$ cat src/rtl/loader_pkg.sv
// Shared types and constants for the instruction-memory boot loader.
package loader_pkg;

    typedef enum logic [2:0] {
        HDR_LO,
        HDR_HI,
        PAYLOAD,
        CHECK,
        RUN,
        ERROR
    } state_t;

    localparam int HDR_BYTES      = 2;
    localparam int BYTES_PER_WORD = 4;

endpackage

$ cat src/rtl/byte_packer.sv
// Packs accepted bytes little-endian into 32-bit words.
// Flags the word on the same cycle its fourth byte is accepted.
module byte_packer (
    input  logic        clock,
    input  logic        reset,
    input  logic        clear,
    input  logic        byte_valid,
    input  logic [7:0]  byte_in,
    output logic        word_valid,
    output logic [31:0] word
);

    logic [1:0]  r_lane;
    logic [31:0] r_shift;

    always_ff @(posedge clock or negedge reset) begin
        if (!reset) begin
            r_lane  <= '0;
            r_shift <= '0;
        end else if (clear) begin
            r_lane  <= '0;
            r_shift <= '0;
        end else if (byte_valid) begin
            r_lane  <= r_lane + 2'd1;
            r_shift <= {byte_in, r_shift[31:8]};
        end
    end

    // Byte 0 ends up in bits [7:0] after three right shifts plus the incoming lane 3.
    assign word_valid = byte_valid && (r_lane == 2'd3);
    assign word       = {byte_in, r_shift[31:8]};

endmodule

$ cat src/rtl/imem_loader.sv
// Boot loader: parses a length-prefixed, XOR-checked byte frame, writes words
// to instruction memory and releases the CPU once the image verifies.
module imem_loader
    import loader_pkg::*;
#(
    parameter int                DEPTH_WORDS = 64,
    parameter int                ADDR_W      = 32,
    parameter logic [ADDR_W-1:0] BASE_ADDR   = '0
) (
    input  logic              clock,
    input  logic              reset,
    input  logic [7:0]        in_data,
    input  logic              in_valid,
    output logic              in_ready,
    input  logic              restart,
    output logic              imem_we,
    output logic [ADDR_W-1:0] imem_addr,
    output logic [31:0]       imem_wdata,
    output logic              cpu_hold,
    output logic              done,
    output logic              error
);

    state_t            r_state;
    state_t            w_state_next;
    logic [7:0]        r_n_lo;
    logic [15:0]       r_n;
    logic [15:0]       r_word_idx;
    logic [7:0]        r_xor;
    logic              r_we;
    logic [ADDR_W-1:0] r_addr;
    logic [31:0]       r_wdata;
    logic              r_hold;
    logic              r_done;
    logic              r_error;

    logic              w_accept;
    logic              w_pay_byte;
    logic              w_rearm;
    logic [15:0]       w_n_hdr;
    logic              w_word_valid;
    logic [31:0]       w_word;
    logic              w_last_word;

    assign w_accept    = in_valid && in_ready;
    assign w_pay_byte  = w_accept && (r_state == PAYLOAD);
    assign w_rearm     = restart && ((r_state == RUN) || (r_state == ERROR));
    assign w_n_hdr     = {in_data, r_n_lo};
    assign w_last_word = w_word_valid && ((r_word_idx + 16'd1) == r_n);

    byte_packer u_packer (
        .clock      (clock),
        .reset      (reset),
        .clear      (w_rearm),
        .byte_valid (w_pay_byte),
        .byte_in    (in_data),
        .word_valid (w_word_valid),
        .word       (w_word)
    );

    always_comb begin
        w_state_next = r_state;
        in_ready     = 1'b0;
        case (r_state)
            HDR_LO: begin
                in_ready = 1'b1;
                if (w_accept) w_state_next = HDR_HI;
            end
            HDR_HI: begin
                in_ready = 1'b1;
                if (w_accept) begin
                    if (32'(w_n_hdr) > 32'(DEPTH_WORDS)) w_state_next = ERROR;
                    else if (w_n_hdr == 16'd0)           w_state_next = CHECK;
                    else                                 w_state_next = PAYLOAD;
                end
            end
            PAYLOAD: begin
                in_ready = 1'b1;
                if (w_last_word) w_state_next = CHECK;
            end
            CHECK: begin
                in_ready = 1'b1;
                if (w_accept) w_state_next = (in_data == r_xor) ? RUN : ERROR;
            end
            RUN, ERROR: begin
                if (restart) w_state_next = HDR_LO;
            end
            default: w_state_next = HDR_LO;
        endcase
    end

    always_ff @(posedge clock or negedge reset) begin
        if (!reset) begin
            r_state    <= HDR_LO;
            r_n_lo     <= '0;
            r_n        <= '0;
            r_word_idx <= '0;
            r_xor      <= '0;
            r_we       <= 1'b0;
            r_addr     <= BASE_ADDR;
            r_wdata    <= '0;
            r_hold     <= 1'b1;
            r_done     <= 1'b0;
            r_error    <= 1'b0;
        end else begin
            r_state <= w_state_next;
            if ((r_state == HDR_LO) && w_accept) r_n_lo <= in_data;
            if ((r_state == HDR_HI) && w_accept) r_n <= w_n_hdr;

            if (w_rearm) begin
                r_word_idx <= '0;
                r_xor      <= '0;
            end else begin
                if (w_pay_byte)   r_xor      <= r_xor ^ in_data;
                if (w_word_valid) r_word_idx <= r_word_idx + 16'd1;
            end

            // Address and data hold their value between writes.
            r_we <= w_word_valid;
            if (w_word_valid) begin
                r_addr  <= BASE_ADDR + ADDR_W'(32'(r_word_idx) * BYTES_PER_WORD);
                r_wdata <= w_word;
            end

            r_hold  <= (w_state_next != RUN);
            r_done  <= (w_state_next == RUN);
            r_error <= (w_state_next == ERROR);
        end
    end

    assign imem_we    = r_we;
    assign imem_addr  = r_addr;
    assign imem_wdata = r_wdata;
    assign cpu_hold   = r_hold;
    assign done       = r_done;
    assign error      = r_error;

endmodule

$ cat config.mk
export PLATFORM = ihp-sg13g2
export DESIGN_NAME = imem_loader
export DESIGN_NICKNAME = d
export VERILOG_FILES = /design/src/rtl/loader_pkg.sv /design/src/rtl/byte_packer.sv /design/src/rtl/imem_loader.sv
export SDC_FILE = /design/constraint.sdc
export NUM_CORES = 1
export LEC_CHECK = 0
export BUFFER_PORTS_ARGS = -buffer_cell sg13g2_buf_1
export CORE_UTILIZATION = 45
export DETAILED_ROUTE_END_ITERATION = 8
export GPL_ROUTABILITY_DRIVEN = 1
export PLACE_DENSITY = 0.69
export SYNTH_ARGS = -nofsm -noshare
export SYNTH_HDL_FRONTEND = slang
export SYNTH_SLANG_ARGS = --single-unit
$ cat constraint.sdc
create_clock -name clock -period 1.28 [get_ports clock]
set_clock_uncertainty 0.05 [all_clocks]
set_input_delay 0.192 -clock clock [delete_from_list [all_inputs] [get_ports clock]]
set_output_delay 0.192 -clock clock [all_outputs]
set_load 0.05 [all_outputs]
==> results of run 1 <==
## repair_timing
| item | CTS | global route |
|---|---|---|
| setup endpoints to repair | 16 | 93 |
| gates resized for setup | 8 | 28 |
| pin swaps | 6 | 12 |
| setup buffers | 6 | 7 |
## registers in the layout, indices dropped and copies added (netlist names)
| signal | flops |
|---|---|
| r_word_idx | 16 |
| imem_wdata | 32 |
| u_packer.r_shift | 24 |
| imem_addr | 16 |
| imem_we | 1 |
| u_packer.r_lane | 2 |
| r_n | 16 |
| r_state | 3 |
| error | 1 |
| cpu_hold | 1 |
| done | 1 |
| r_n_lo | 8 |
| r_xor | 8 |
## layout make-up
class,instances,area [um^2],share of cell area (%)
flip-flops and latches,129,6329,46.20
tie cells,16,116.1,0.8478
clock buffers,49,1504,10.98
inverters,34,185.1,1.351
multi-input cells,324,3812,27.83
repair buffers,201,1745,12.74
clock inverters,1,5.443,0.03974
## routing by layer
layer	vias to the layer above	GRT usage, %	routed length [um]
Metal1	2364	-	-
Metal3	101	12.23	9130
Metal4	0	0	475
Metal2	2121	19.79	11050
Metal5	-	0	0
## critical path, stage by stage, from the launching register on
cell,delay (ns)
dfrbpq_1,0.19
buf_1,0.09
nand4_1,0.12
buf_2,0.12
buf_2,0.08
o21ai_1,0.09
nand3_1,0.11
nor4_2,0.11
nand4_1,0.14
o21ai_1,0.12
## synth_stat cells (3+ instances only)
library cell | count | share of area (%)
dfrbpq_1 | 129 | 59
mux2_1 | 69 | 12
o21ai_1 | 52 | 4.4
buf_1 | 48 | 3.2
nand2_1 | 36 | 2.4
inv_1 | 34 | 1.7
nor2_1 | 28 | 1.9
a22oi_1 | 24 | 2.4
a21oi_1 | 16 | 1.3
xnor2_1 | 14 | 1.9
nand3_1 | 13 | 1.1
nand4_1 | 13 | 1.3
nand2b_1 | 10 | 0.84
xor2_1 | 10 | 1.3
buf_2 | 6 | 0.50
nor3_1 | 6 | 0.50
and2_1 | 5 | 0.42
a21o_1 | 4 | 0.47
buf_8 | 4 | 0.87
nand3b_1 | 4 | 0.47
a221oi_1 | 3 | 0.40
and3_1 | 3 | 0.35
nor4_1 | 3 | 0.30
## how the worst max path moves through the flow
stage / to / cells past startpoint / slack, ns
final: r_state[0] / 9 / -0.07
after floorplan: r_state[0] / 8 / -0.07
after detailed placement: done / 9 / -0.25
after global routing: r_word_idx[15] / 9 / -0.11
after CTS: r_state[0] / 8 / -0.003
after global placement: done / 9 / -0.17
## logic make-up after synthesis
| group | after synthesis | synth area share (%) |
|---|---|---|
| and+or+nand+nor | 132 | 11.04 |
| muxes | 69 | 11.61 |
| xor gates and xnor gates | 24 | 3.230 |
| AOI/OAI and AO/OA | 99 | 9.008 |
| other | 1 | 0.06729 |
| buffers and inverters | 93 | 6.460 |
| DFF | 129 | 58.59 |
## power by group through the flow
stage	Combinational [mW]	Clock, mW	Sequential (mW)
3_5_place_dp	1.42	0	6.44
4_1_cts	1.43	5.22	6.41
6_report	1.46	5.19	6.41
5_1_grt	1.58	5.42	6.46
2_1_floorplan	0.943	0	6.43
3_3_place_gp	1.37	0	6.42
## through the flow
step                util (%)  area (um^2)  cells
floorplan                  -        10900    562
global placement       51.21        11970    693
detailed placement     51.21        11970    693
CTS                    57.99        13550    749
global route           58.61        13700    754
finish                 58.61        13700    754
==> flow_metrics.py, run 1 <==
metrics = {
    "setup_path": {
        "r2r_cells": 9,
        "endpoint_kind": "register",
        "cp-start-kind": "register",
        "r2r_slack_ns": -0.07,
        "critPathMaxFanout": 3,
        "crit_arrival_ns": 1.54,
        "rr_startpoint": "r_word_idx[6]",
        "path_class": "reg -> reg",
        "crit_path_start": "r_word_idx[6]",
        "crit_required_ns": 1.47,
        "r2r-end": "r_state[0]",
    },
    "global_route": {
        "track_usage_pct": 7.803,
        "grt_max_degree": 17,
        "grt_antenna_before_repair": 0,
        "grt_overflow_total": 0,
        "grt_pass1_vias": 4788,
        "grt_pass1_wl_mm": 32.34,
    },
    "finish": {
        "final_nets": 767,
        "final_common_cell": "buf_1",
        "syn_to_final_growth_pct": 26.98,
        "antenna_cells": 0,
        "fill_cells": 1159,
        "final_cell_mix": "buf_1 (136), dfrbpq_1 (124), mux2_1 (69)",
        "drive_above_1_share_pct": 17.64,
    },
    "sta": {
        "finalCriticalPeriod_ns": 1.345,
        "period_share_pct": 105.1,
        "maxSlewHeadroom_pct": 89.60,
        "finalMaxSlewViolations": 0,
        "final-setup-viol-count": 2,
        "rsz0062_at_grt": "true",
        "clock.fmax_mhz": 743.3,
        "fin_setup_tns_ns": -0.09477,
        "hold_violations": 0,
        "holdWs_ns": 0.02839,
        "worst_pin_slew_ns": 0.2607,
        "worst_slack_ns": -0.06539,
        "drv_fanout": 1,
    },
    "route": {
        "drc_errors": 0,
        "wl_per_cell_um": 27.39,
        "drtIter0Drc": 264,
        "ant_nets": 0,
        "vias": 4586,
        "routed_wl_mm": 20.65,
        "dr.pass1.iters": 4,
        "avgViaCountPerCell": 6.082,
    },
    "place": {
        "place_ws_ns": -0.2489,
        "portBuffers": 64,
        "dpl.hpwl_mm": 15.37,
        "globalplace.congestion": 0.5299,
    },
    "clocking": {
        "clkTransAtPathRegs_ns": 0.03,
        "cts_buffer_depth": 3,
        "clkSinkCount": 129,
        "holdBufCountCts": 0,
        "clk_latency_ns": 0.37,
        "cts-root-buf": "buf_8",
        "cts_tree": "built",
        "htreeDepth": 5,
        "cts_buffers": 49,
    },
    "floorplan": {
        "initial_core_util_pct": 46.16,
        "die-height_um": 189.8,
        "rows": 40,
        "boundaryPins": 81,
        "tap_cells": 0,
        "core_um2": 23370,
        "dieArea_um2": 36030,
        "die_w_um": 189.8,
    },
    "outcome": {
        "outcome": "complete, but fails checks",
        "violations": "max-fanout violations, negative setup slack",
    },
    "pwr": {
        "p_total_mw": 13.06,
        "combPwrFrac_pct": 11.2,
        "p_int_mw": 10.53,
        "sw_frac_of_total_pct": 19.35,
        "seqPwrFrac_pct": 49.1,
        "peakVddDrop_mv": 8.291,
        "switchingPower_mw": 2.527,
        "pwr-share-clk_pct": 39.7,
        "power.density_nw_per_um2": 953.3,
        "leakage_nw": 716.1,
    },
    "logic_synthesis": {
        "syn_inst": 547,
        "ys_types": 33,
        "synth.yosys.seq_area_share_pct": 58.59,
        "synth_area_um2": 10790,
        "yosysWarnings": 1,
        "avgSynthCellArea_um2": 19.72,
        "synth_seq_cells": 129,
        "synthFlopType": "dfrbpq_1",
    },
    "flow_run": {
        "max_cap_viol_count": 0,
    },
    "hold_path": {
        "hp-class": "in -> async",
    },
}
(Power assumes the default switching activity.)
==> run 2, diff against run 1 <==
--- a/config.mk
+++ b/config.mk
@@ -5,6 +5,7 @@
 export SDC_FILE = /design/constraint.sdc
 export NUM_CORES = 1
 export LEC_CHECK = 0
+export ABC_AREA = 1
 export BUFFER_PORTS_ARGS = -buffer_cell sg13g2_buf_1
 export CORE_UTILIZATION = 45
 export DETAILED_ROUTE_END_ITERATION = 8
==> flow_metrics.py, run 2 <==
metrics = {
    "outcome": {
        "outcome": "complete, but fails checks",
        "violations": "max-fanout violations, negative setup slack",
    },
    "global_route": {
        "track_usage_pct": 7.928,
        "grt_pass1_wl_mm": 31.55,
        "grt_overflow_total": 0,
        "grt_busiest_layer": "Metal2",
        "grtUsagemetal3_pct": 12.54,
        "grt_max_degree": 17,
        "grt_pass1_vias": 4933,
        "grtUsagemetal2_pct": 19.88,
        "grt_antenna_before_repair": 0,
        "use_metal4_pct": 0.02604,
    },
    "logic_synthesis": {
        "avgSynthCellArea_um2": 17.21,
        "synth_commonest_cells": "dfrbpq_1 (129), nand2_1 (91), nor2_1 (66)",
        "synth.yosys.seq_area_share_pct": 61.82,
        "synth_seq_cells": 129,
        "yosysMostFrequentCell": "dfrbpq_1",
        "synth_area_um2": 10220,
        "syn_inst": 594,
        "yosysWarnings": 1,
        "synth_top_cell_by_area": "dfrbpq_1",
        "synthTopCellsByArea": "dfrbpq_1 (62%), nand2_1 (6.5%), o21ai_1 (5.4%), nor2_1 (4.7%), a21oi_1 (4.6%)",
        "synth_top_cell_area_share_pct": 61.82,
        "ys_types": 26,
        "synthFlopType": "dfrbpq_1",
    },
    "setup_path": {
        "crit_family": "simple AND/OR/NAND/NOR gates",
        "crit_path_frequent_cell": "nand2_2",
        "r2r_slack_ns": -0.47,
        "crit_arrival_ns": 1.94,
        "crit_required_ns": 1.47,
        "endpoint_kind": "register",
        "cp-start-kind": "register",
        "crit_buf_inv": 2,
        "slowest_stage": "dfrbpq_2",
        "max_stage_delay_ns": 0.18,
        "path_class": "reg -> reg",
        "path_cells": "nand2_2 > nor3_2 > nand4_1 > nor3_2 > buf_2 > nand3_1 > nor2_1 > nand2_1 > nand2_2 > nand2_2 > xnor2_1 > nor2_1 > nand3_1 > buf_4 > nand2_2 > nor2_2",
        "critPathMaxFanout": 3,
    },
    "floorplan": {
        "tap_cells": 0,
        "die-height_um": 185.7,
        "dieArea_um2": 34490,
        "die_w_um": 185.7,
        "boundaryPins": 81,
        "initial_core_util_pct": 46.15,
        "rows": 39,
        "core_um2": 22150,
    },
    "finish": {
        "final_nets": 871,
        "fin_cells": 859,
        "fill_cells": 1066,
        "regArea_um2": 6327,
        "final_common_cell": "buf_1",
        "syn_to_final_growth_pct": 38.07,
        "largest_reg_flops": 32,
        "final_util_pct": 63.73,
        "multi_input_area_um2": 3397,
        "final_cell_mix": "buf_1 (187), dfrbpq_1 (125), nand2_1 (83)",
        "final_area_um2": 14110,
        "antenna_cells": 0,
        "drive_above_1_share_pct": 17.46,
    },
    "sta": {
        "finalCriticalPeriod_ns": 1.753,
        "holdWs_ns": 0.07699,
        "drv_fanout": 1,
        "final-setup-viol-count": 10,
        "hold_violations": 0,
        "worst_pin_slew_ns": 0.2487,
        "maxSlewHeadroom_pct": 90.08,
        "clock.fmax_mhz": 570.3,
        "rsz0062_at_grt": "true",
        "worst_slack_ns": -0.4734,
        "fin_setup_tns_ns": -2.817,
        "finalMaxSlewViolations": 0,
        "period_share_pct": 137.0,
    },
    "clocking": {
        "clkSinkCount": 129,
        "cts_buffer_depth": 3,
        "cts_tree": "built",
        "cts_buffers": 49,
        "cts-root-buf": "buf_8",
        "holdBufCountCts": 0,
        "clkTransAtPathRegs_ns": 0.02,
        "htreeDepth": 5,
        "clk_latency_ns": 0.36,
    },
    "pwr": {
        "peakVddDrop_mv": 9.381,
        "leakage_nw": 620.3,
        "power.density_nw_per_um2": 898.8,
    },
    "route": {
        "drc_errors": 0,
        "drtIter0Drc": 293,
        "wl_per_cell_um": 24.21,
        "ant_nets": 0,
        "vias": 4867,
        "avgViaCountPerCell": 5.666,
        "dr.pass1.iters": 4,
        "routed_wl_mm": 20.79,
    },
    "place": {
        "dp_cells": 787,
        "globalplace.congestion": 0.4980,
        "dpl.hpwl_mm": 14.42,
        "post_dp_cell_area_um2": 11720,
        "portBuffers": 64,
    },
    "flow_run": {
        "max_cap_viol_count": 0,
    },
    "hold_path": {
        "hp-class": "in -> reg",
    },
}
[run 2: changes by cell type after synthesis, sizes merged, moves of 7 or more]
cell and change:
nand2 +58, mux2 -56, nor2 +39, a21oi +36
inv +31, a22oi -24, buf -19, nand2b -10
nand3 +9, nand4 -9, o21ai +9, nor3 +7
[run 2: cell families (layout without fill, tap and decap cells)]
kind of cell,count (synthesis),count (layout),synth area share [%]
buffers and inverters,105,355,6.319
AOI/OAI and AO/OA,115,115,10.29
other,1,16,0.07100
DFF,129,129,61.82
xor gates and xnor gates,21,21,2.982
muxes,13,13,2.307
and+or+nand+nor,210,210,16.21
[run 2: routing by layer]
| metal | part of all wire, % | wire length [um] |
|---|---|---|
| Metal5 | 0 | 0 |
| Metal4 | 2.1 | 432 |
| Metal3 | 43 | 8842 |
| Metal2 | 55 | 11520 |
[run 2: path summary, 6_finish.rpt]
check	from	end	cells past startpoint
max	r_word_idx[1]	done	16
min	in_data[7]	r_n[15]	4
max reg2reg	r_word_idx[1]	done	16
min reg2reg	u_packer.r_shift[15]	u_packer.r_shift[15]	2
max in group asynchronous	reset	imem_wdata[5]	3
min in group asynchronous	reset	u_packer.r_shift[16]	2
[run 2: worst register-to-register path: stages, from the launching register on]
cell and delay (ns):
dfrbpq_2 0.18, nand2_2 0.06, nor3_2 0.11, nand4_1 0.16, nor3_2 0.12, buf_2 0.11
nand3_1 0.11, nor2_1 0.09, nand2_1 0.10, nand2_2 0.05, nand2_2 0.05, xnor2_1 0.10
nor2_1 0.07, nand3_1 0.09, buf_4 0.10, nand2_2 0.04, nor2_2 0.03
[run 2: area by class of cell]
class | instances | share of cell area, %
Tie cell | 16 | 0.8227
Clock buffer | 50 | 10.71
Inverter | 65 | 2.584
Clock inverter | 1 | 0.03857
Multi-Input combinational cell | 359 | 24.06
Timing Repair Buffer | 239 | 16.96
Sequential cell | 129 | 44.83
[run 2: through the flow]
stage	power, mW	worst slack (ns)
after global routing	13.08	-0.6492
after global placement	7.400	-0.3834
after CTS	12.65	-0.4780
final	12.69	-0.4734
after floorplan	6.967	-0.4870
after detailed placement	7.450	-0.4651
[run 2: what timing repair did]
action,in CTS,in global routing
gates resized for setup,26,87
pin swaps,8,17
setup buffers,7,20
gates cloned,0,0
setup endpoints to repair,61,96
endpoints found under the hold margin,0,0
[run 2: power by group]
group	switching, mW	internal [mW]
Combinational	0.794	0.479
Sequential	0.171	6.06
Clock	1.47	3.71
==> run 3, diff against run 2 <==
--- a/config.mk
+++ b/config.mk
@@ -6,7 +6,7 @@
 export NUM_CORES = 1
 export LEC_CHECK = 0
 export ABC_AREA = 1
-export BUFFER_PORTS_ARGS = -buffer_cell sg13g2_buf_1
+export BUFFER_PORTS_ARGS = -buffer_cell sg13g2_buf_2
 export CORE_UTILIZATION = 45
 export DETAILED_ROUTE_END_ITERATION = 8
 export GPL_ROUTABILITY_DRIVEN = 1
==> flow_metrics.py, run 3 (synthesis results as in run 2) <==
metrics = {
    "global_route": {
        "grt_overflow_total": 0,
        "grt_pass1_wl_mm": 32.23,
        "grt_max_degree": 17,
        "track_usage_pct": 8.089,
        "grt_antenna_before_repair": 0,
        "grt_pass1_vias": 5084,
    },
    "clocking": {
        "clkTransAtPathRegs_ns": 0.02,
        "holdBufCountCts": 0,
        "clk_latency_ns": 0.36,
        "clkSinkCount": 129,
        "cts_buffers": 49,
        "htreeDepth": 5,
        "cts_buffer_depth": 3,
        "cts_tree": "built",
        "cts-root-buf": "buf_8",
    },
    "finish": {
        "final_util_pct": 61.74,
        "final_area_um2": 13680,
        "final_nets": 860,
        "drive_above_1_share_pct": 21.93,
        "fill_cells": 1104,
        "largest_reg_flops": 32,
        "final_common_cell": "dfrbpq_1",
        "antenna_cells": 0,
        "final_cell_mix": "dfrbpq_1 (126), buf_1 (121), buf_2 (90)",
        "syn_to_final_growth_pct": 33.78,
        "multi_input_area_um2": 3326,
        "regArea_um2": 6325,
    },
    "route": {
        "drtIter0Drc": 220,
        "wl_metal4_um": 514,
        "drc_errors": 0,
        "wl_per_cell_um": 23.58,
        "routed_wl_mm": 20.00,
        "metal3_length_mm": 8.541,
        "dr.pass1.iters": 4,
        "avgViaCountPerCell": 5.680,
        "route.layer.metal2.wl_mm": 10.91,
        "vias": 4817,
        "ant_nets": 0,
    },
    "hold_path": {
        "hp-class": "in -> reg",
        "worstHoldStart": "in_data[7]",
        "holdPathStages": 4,
        "min_to": "r_n[15]",
    },
    "floorplan": {
        "tap_cells": 0,
        "dieArea_um2": 34490,
        "die_w_um": 185.7,
        "die-height_um": 185.7,
        "boundaryPins": 81,
        "initial_core_util_pct": 46.15,
        "core_um2": 22150,
        "rows": 39,
    },
    "pwr": {
        "sw_frac_of_total_pct": 19.26,
        "leakage_nw": 633.3,
        "combPwrFrac_pct": 10.1,
        "switchingPower_mw": 2.447,
        "power.density_nw_per_um2": 929.1,
        "seqPwrFrac_pct": 49.1,
        "peakVddDrop_mv": 6.823,
        "p_int_mw": 10.26,
        "pwr-share-clk_pct": 40.8,
    },
    "outcome": {
        "violations": "max-fanout violations, negative setup slack",
        "outcome": "complete, but fails checks",
    },
    "sta": {
        "clock.fmax_mhz": 570.0,
        "worst_pin_slew_ns": 0.2401,
        "maxSlewHeadroom_pct": 90.42,
        "worst_slack_ns": -0.4743,
        "drv_fanout": 1,
        "finalMaxSlewViolations": 0,
        "rsz0062_at_grt": "true",
        "period_share_pct": 137.1,
        "finalCriticalPeriod_ns": 1.754,
        "hold_violations": 0,
        "final-setup-viol-count": 9,
        "holdWs_ns": 0.05389,
    },
    "setup_path": {
        "slowest_stage": "dfrbpq_2",
        "crit_required_ns": 1.48,
        "endpoint_kind": "register",
        "critPathMaxFanout": 4,
        "path_cells": "nand2_2 > nor3_2 > nand4_1 > nor3_2 > nand4_1 > buf_2 > buf_8 > buf_8 > nand3b_1 > nand3_1 > nor3_2 > nand3_1 > nand2_2 > nor2_1",
        "crit_path_frequent_cell": "nor3_2",
        "r2r_slack_ns": -0.47,
        "path_class": "reg -> reg",
        "max_stage_delay_ns": 0.19,
        "r2r_cells": 14,
        "crit_arrival_ns": 1.95,
        "cp-start-kind": "register",
        "r2r-end": "cpu_hold",
        "rr_startpoint": "r_word_idx[0]",
    },
    "flow_run": {
        "max_cap_viol_count": 0,
    },
    "place": {
        "post_dp_cell_area_um2": 11810,
        "dpl.hpwl_mm": 14.59,
        "globalplace.congestion": 0.5060,
        "portBuffers": 64,
    },
}
==> run 3: cell types whose count changed in the layout (fill, tap and decap cells not counted), sizes merged <==
cell	change
buf	-11
==> run 3: cell type report <==
type / count / share of cell area, %
tie: 16 / 0.8491
clock buffer: 50 / 11.05
multi-input combinational: 359 / 24.32
timing repair buffer: 228 / 14.85
inverter: 65 / 2.640
sequential: 129 / 46.25
clock inverter: 1 / 0.03980
==> run 3: how the worst max path moves through the flow <==
stage	startpoint	slack, ns	cells past startpoint	to
finish	r_word_idx[0]	-0.47	14	cpu_hold
global route	r_word_idx[0]	-0.69	13	error
CTS	r_word_idx[0]	-0.42	16	cpu_hold
detailed placement	r_word_idx[3]	-0.46	11	error
global placement	r_word_idx[0]	-0.35	14	done
floorplan	r_word_idx[0]	-0.49	15	cpu_hold
==> run 3: metrics by stage <==
step                      worst slack (ns)  TNS [ns]  std cells  total power [mW]
after floorplan                    -0.4870    -2.878        609             6.967
after global placement             -0.3466    -12.02        784             7.422
after detailed placement           -0.4624    -14.87        785             7.487
after CTS                          -0.4207    -2.315        844             12.71
after global routing               -0.6888    -4.520        848             13.13
final                              -0.4743    -2.849        848             12.71
==> run 3: worst max-delay path: cells and delay by family, from the launching register on <==
| family | cells | cell delay [ns] |
|---|---|---|
| buffers and inverters | 3 | 0.28 |
| flip-flops | 1 | 0.19 |
| AND/OR/NAND/NOR | 11 | 1.13 |
==> run 3: repair_timing <==
action	in CTS	in global routing
endpoints found under the hold margin	0	0
pin swaps	5	6
resized for setup	32	28
setup endpoints to repair	73	88
setup buffers	9	6
==> run 3: power groups by stage <==
stage	combinational [mW]	clock, mW	sequential [mW]
floorplan	0.691	0	6.28
global placement	1.16	0	6.26
detailed placement	1.21	0	6.28
CTS	1.24	5.23	6.24
global route	1.42	5.44	6.27
finish	1.28	5.19	6.24
==> run 3: per-layer routing <==
| metal | up-vias | track usage (%) | part of all wire, % |
|---|---|---|---|
| Metal1 | 2511 | - | - |
| Metal3 | 103 | 12.52 | 43 |
| Metal5 | - | 0 | 0.13 |
| Metal2 | 2200 | 20.66 | 55 |
| Metal4 | 3 | 0 | 2.6 |
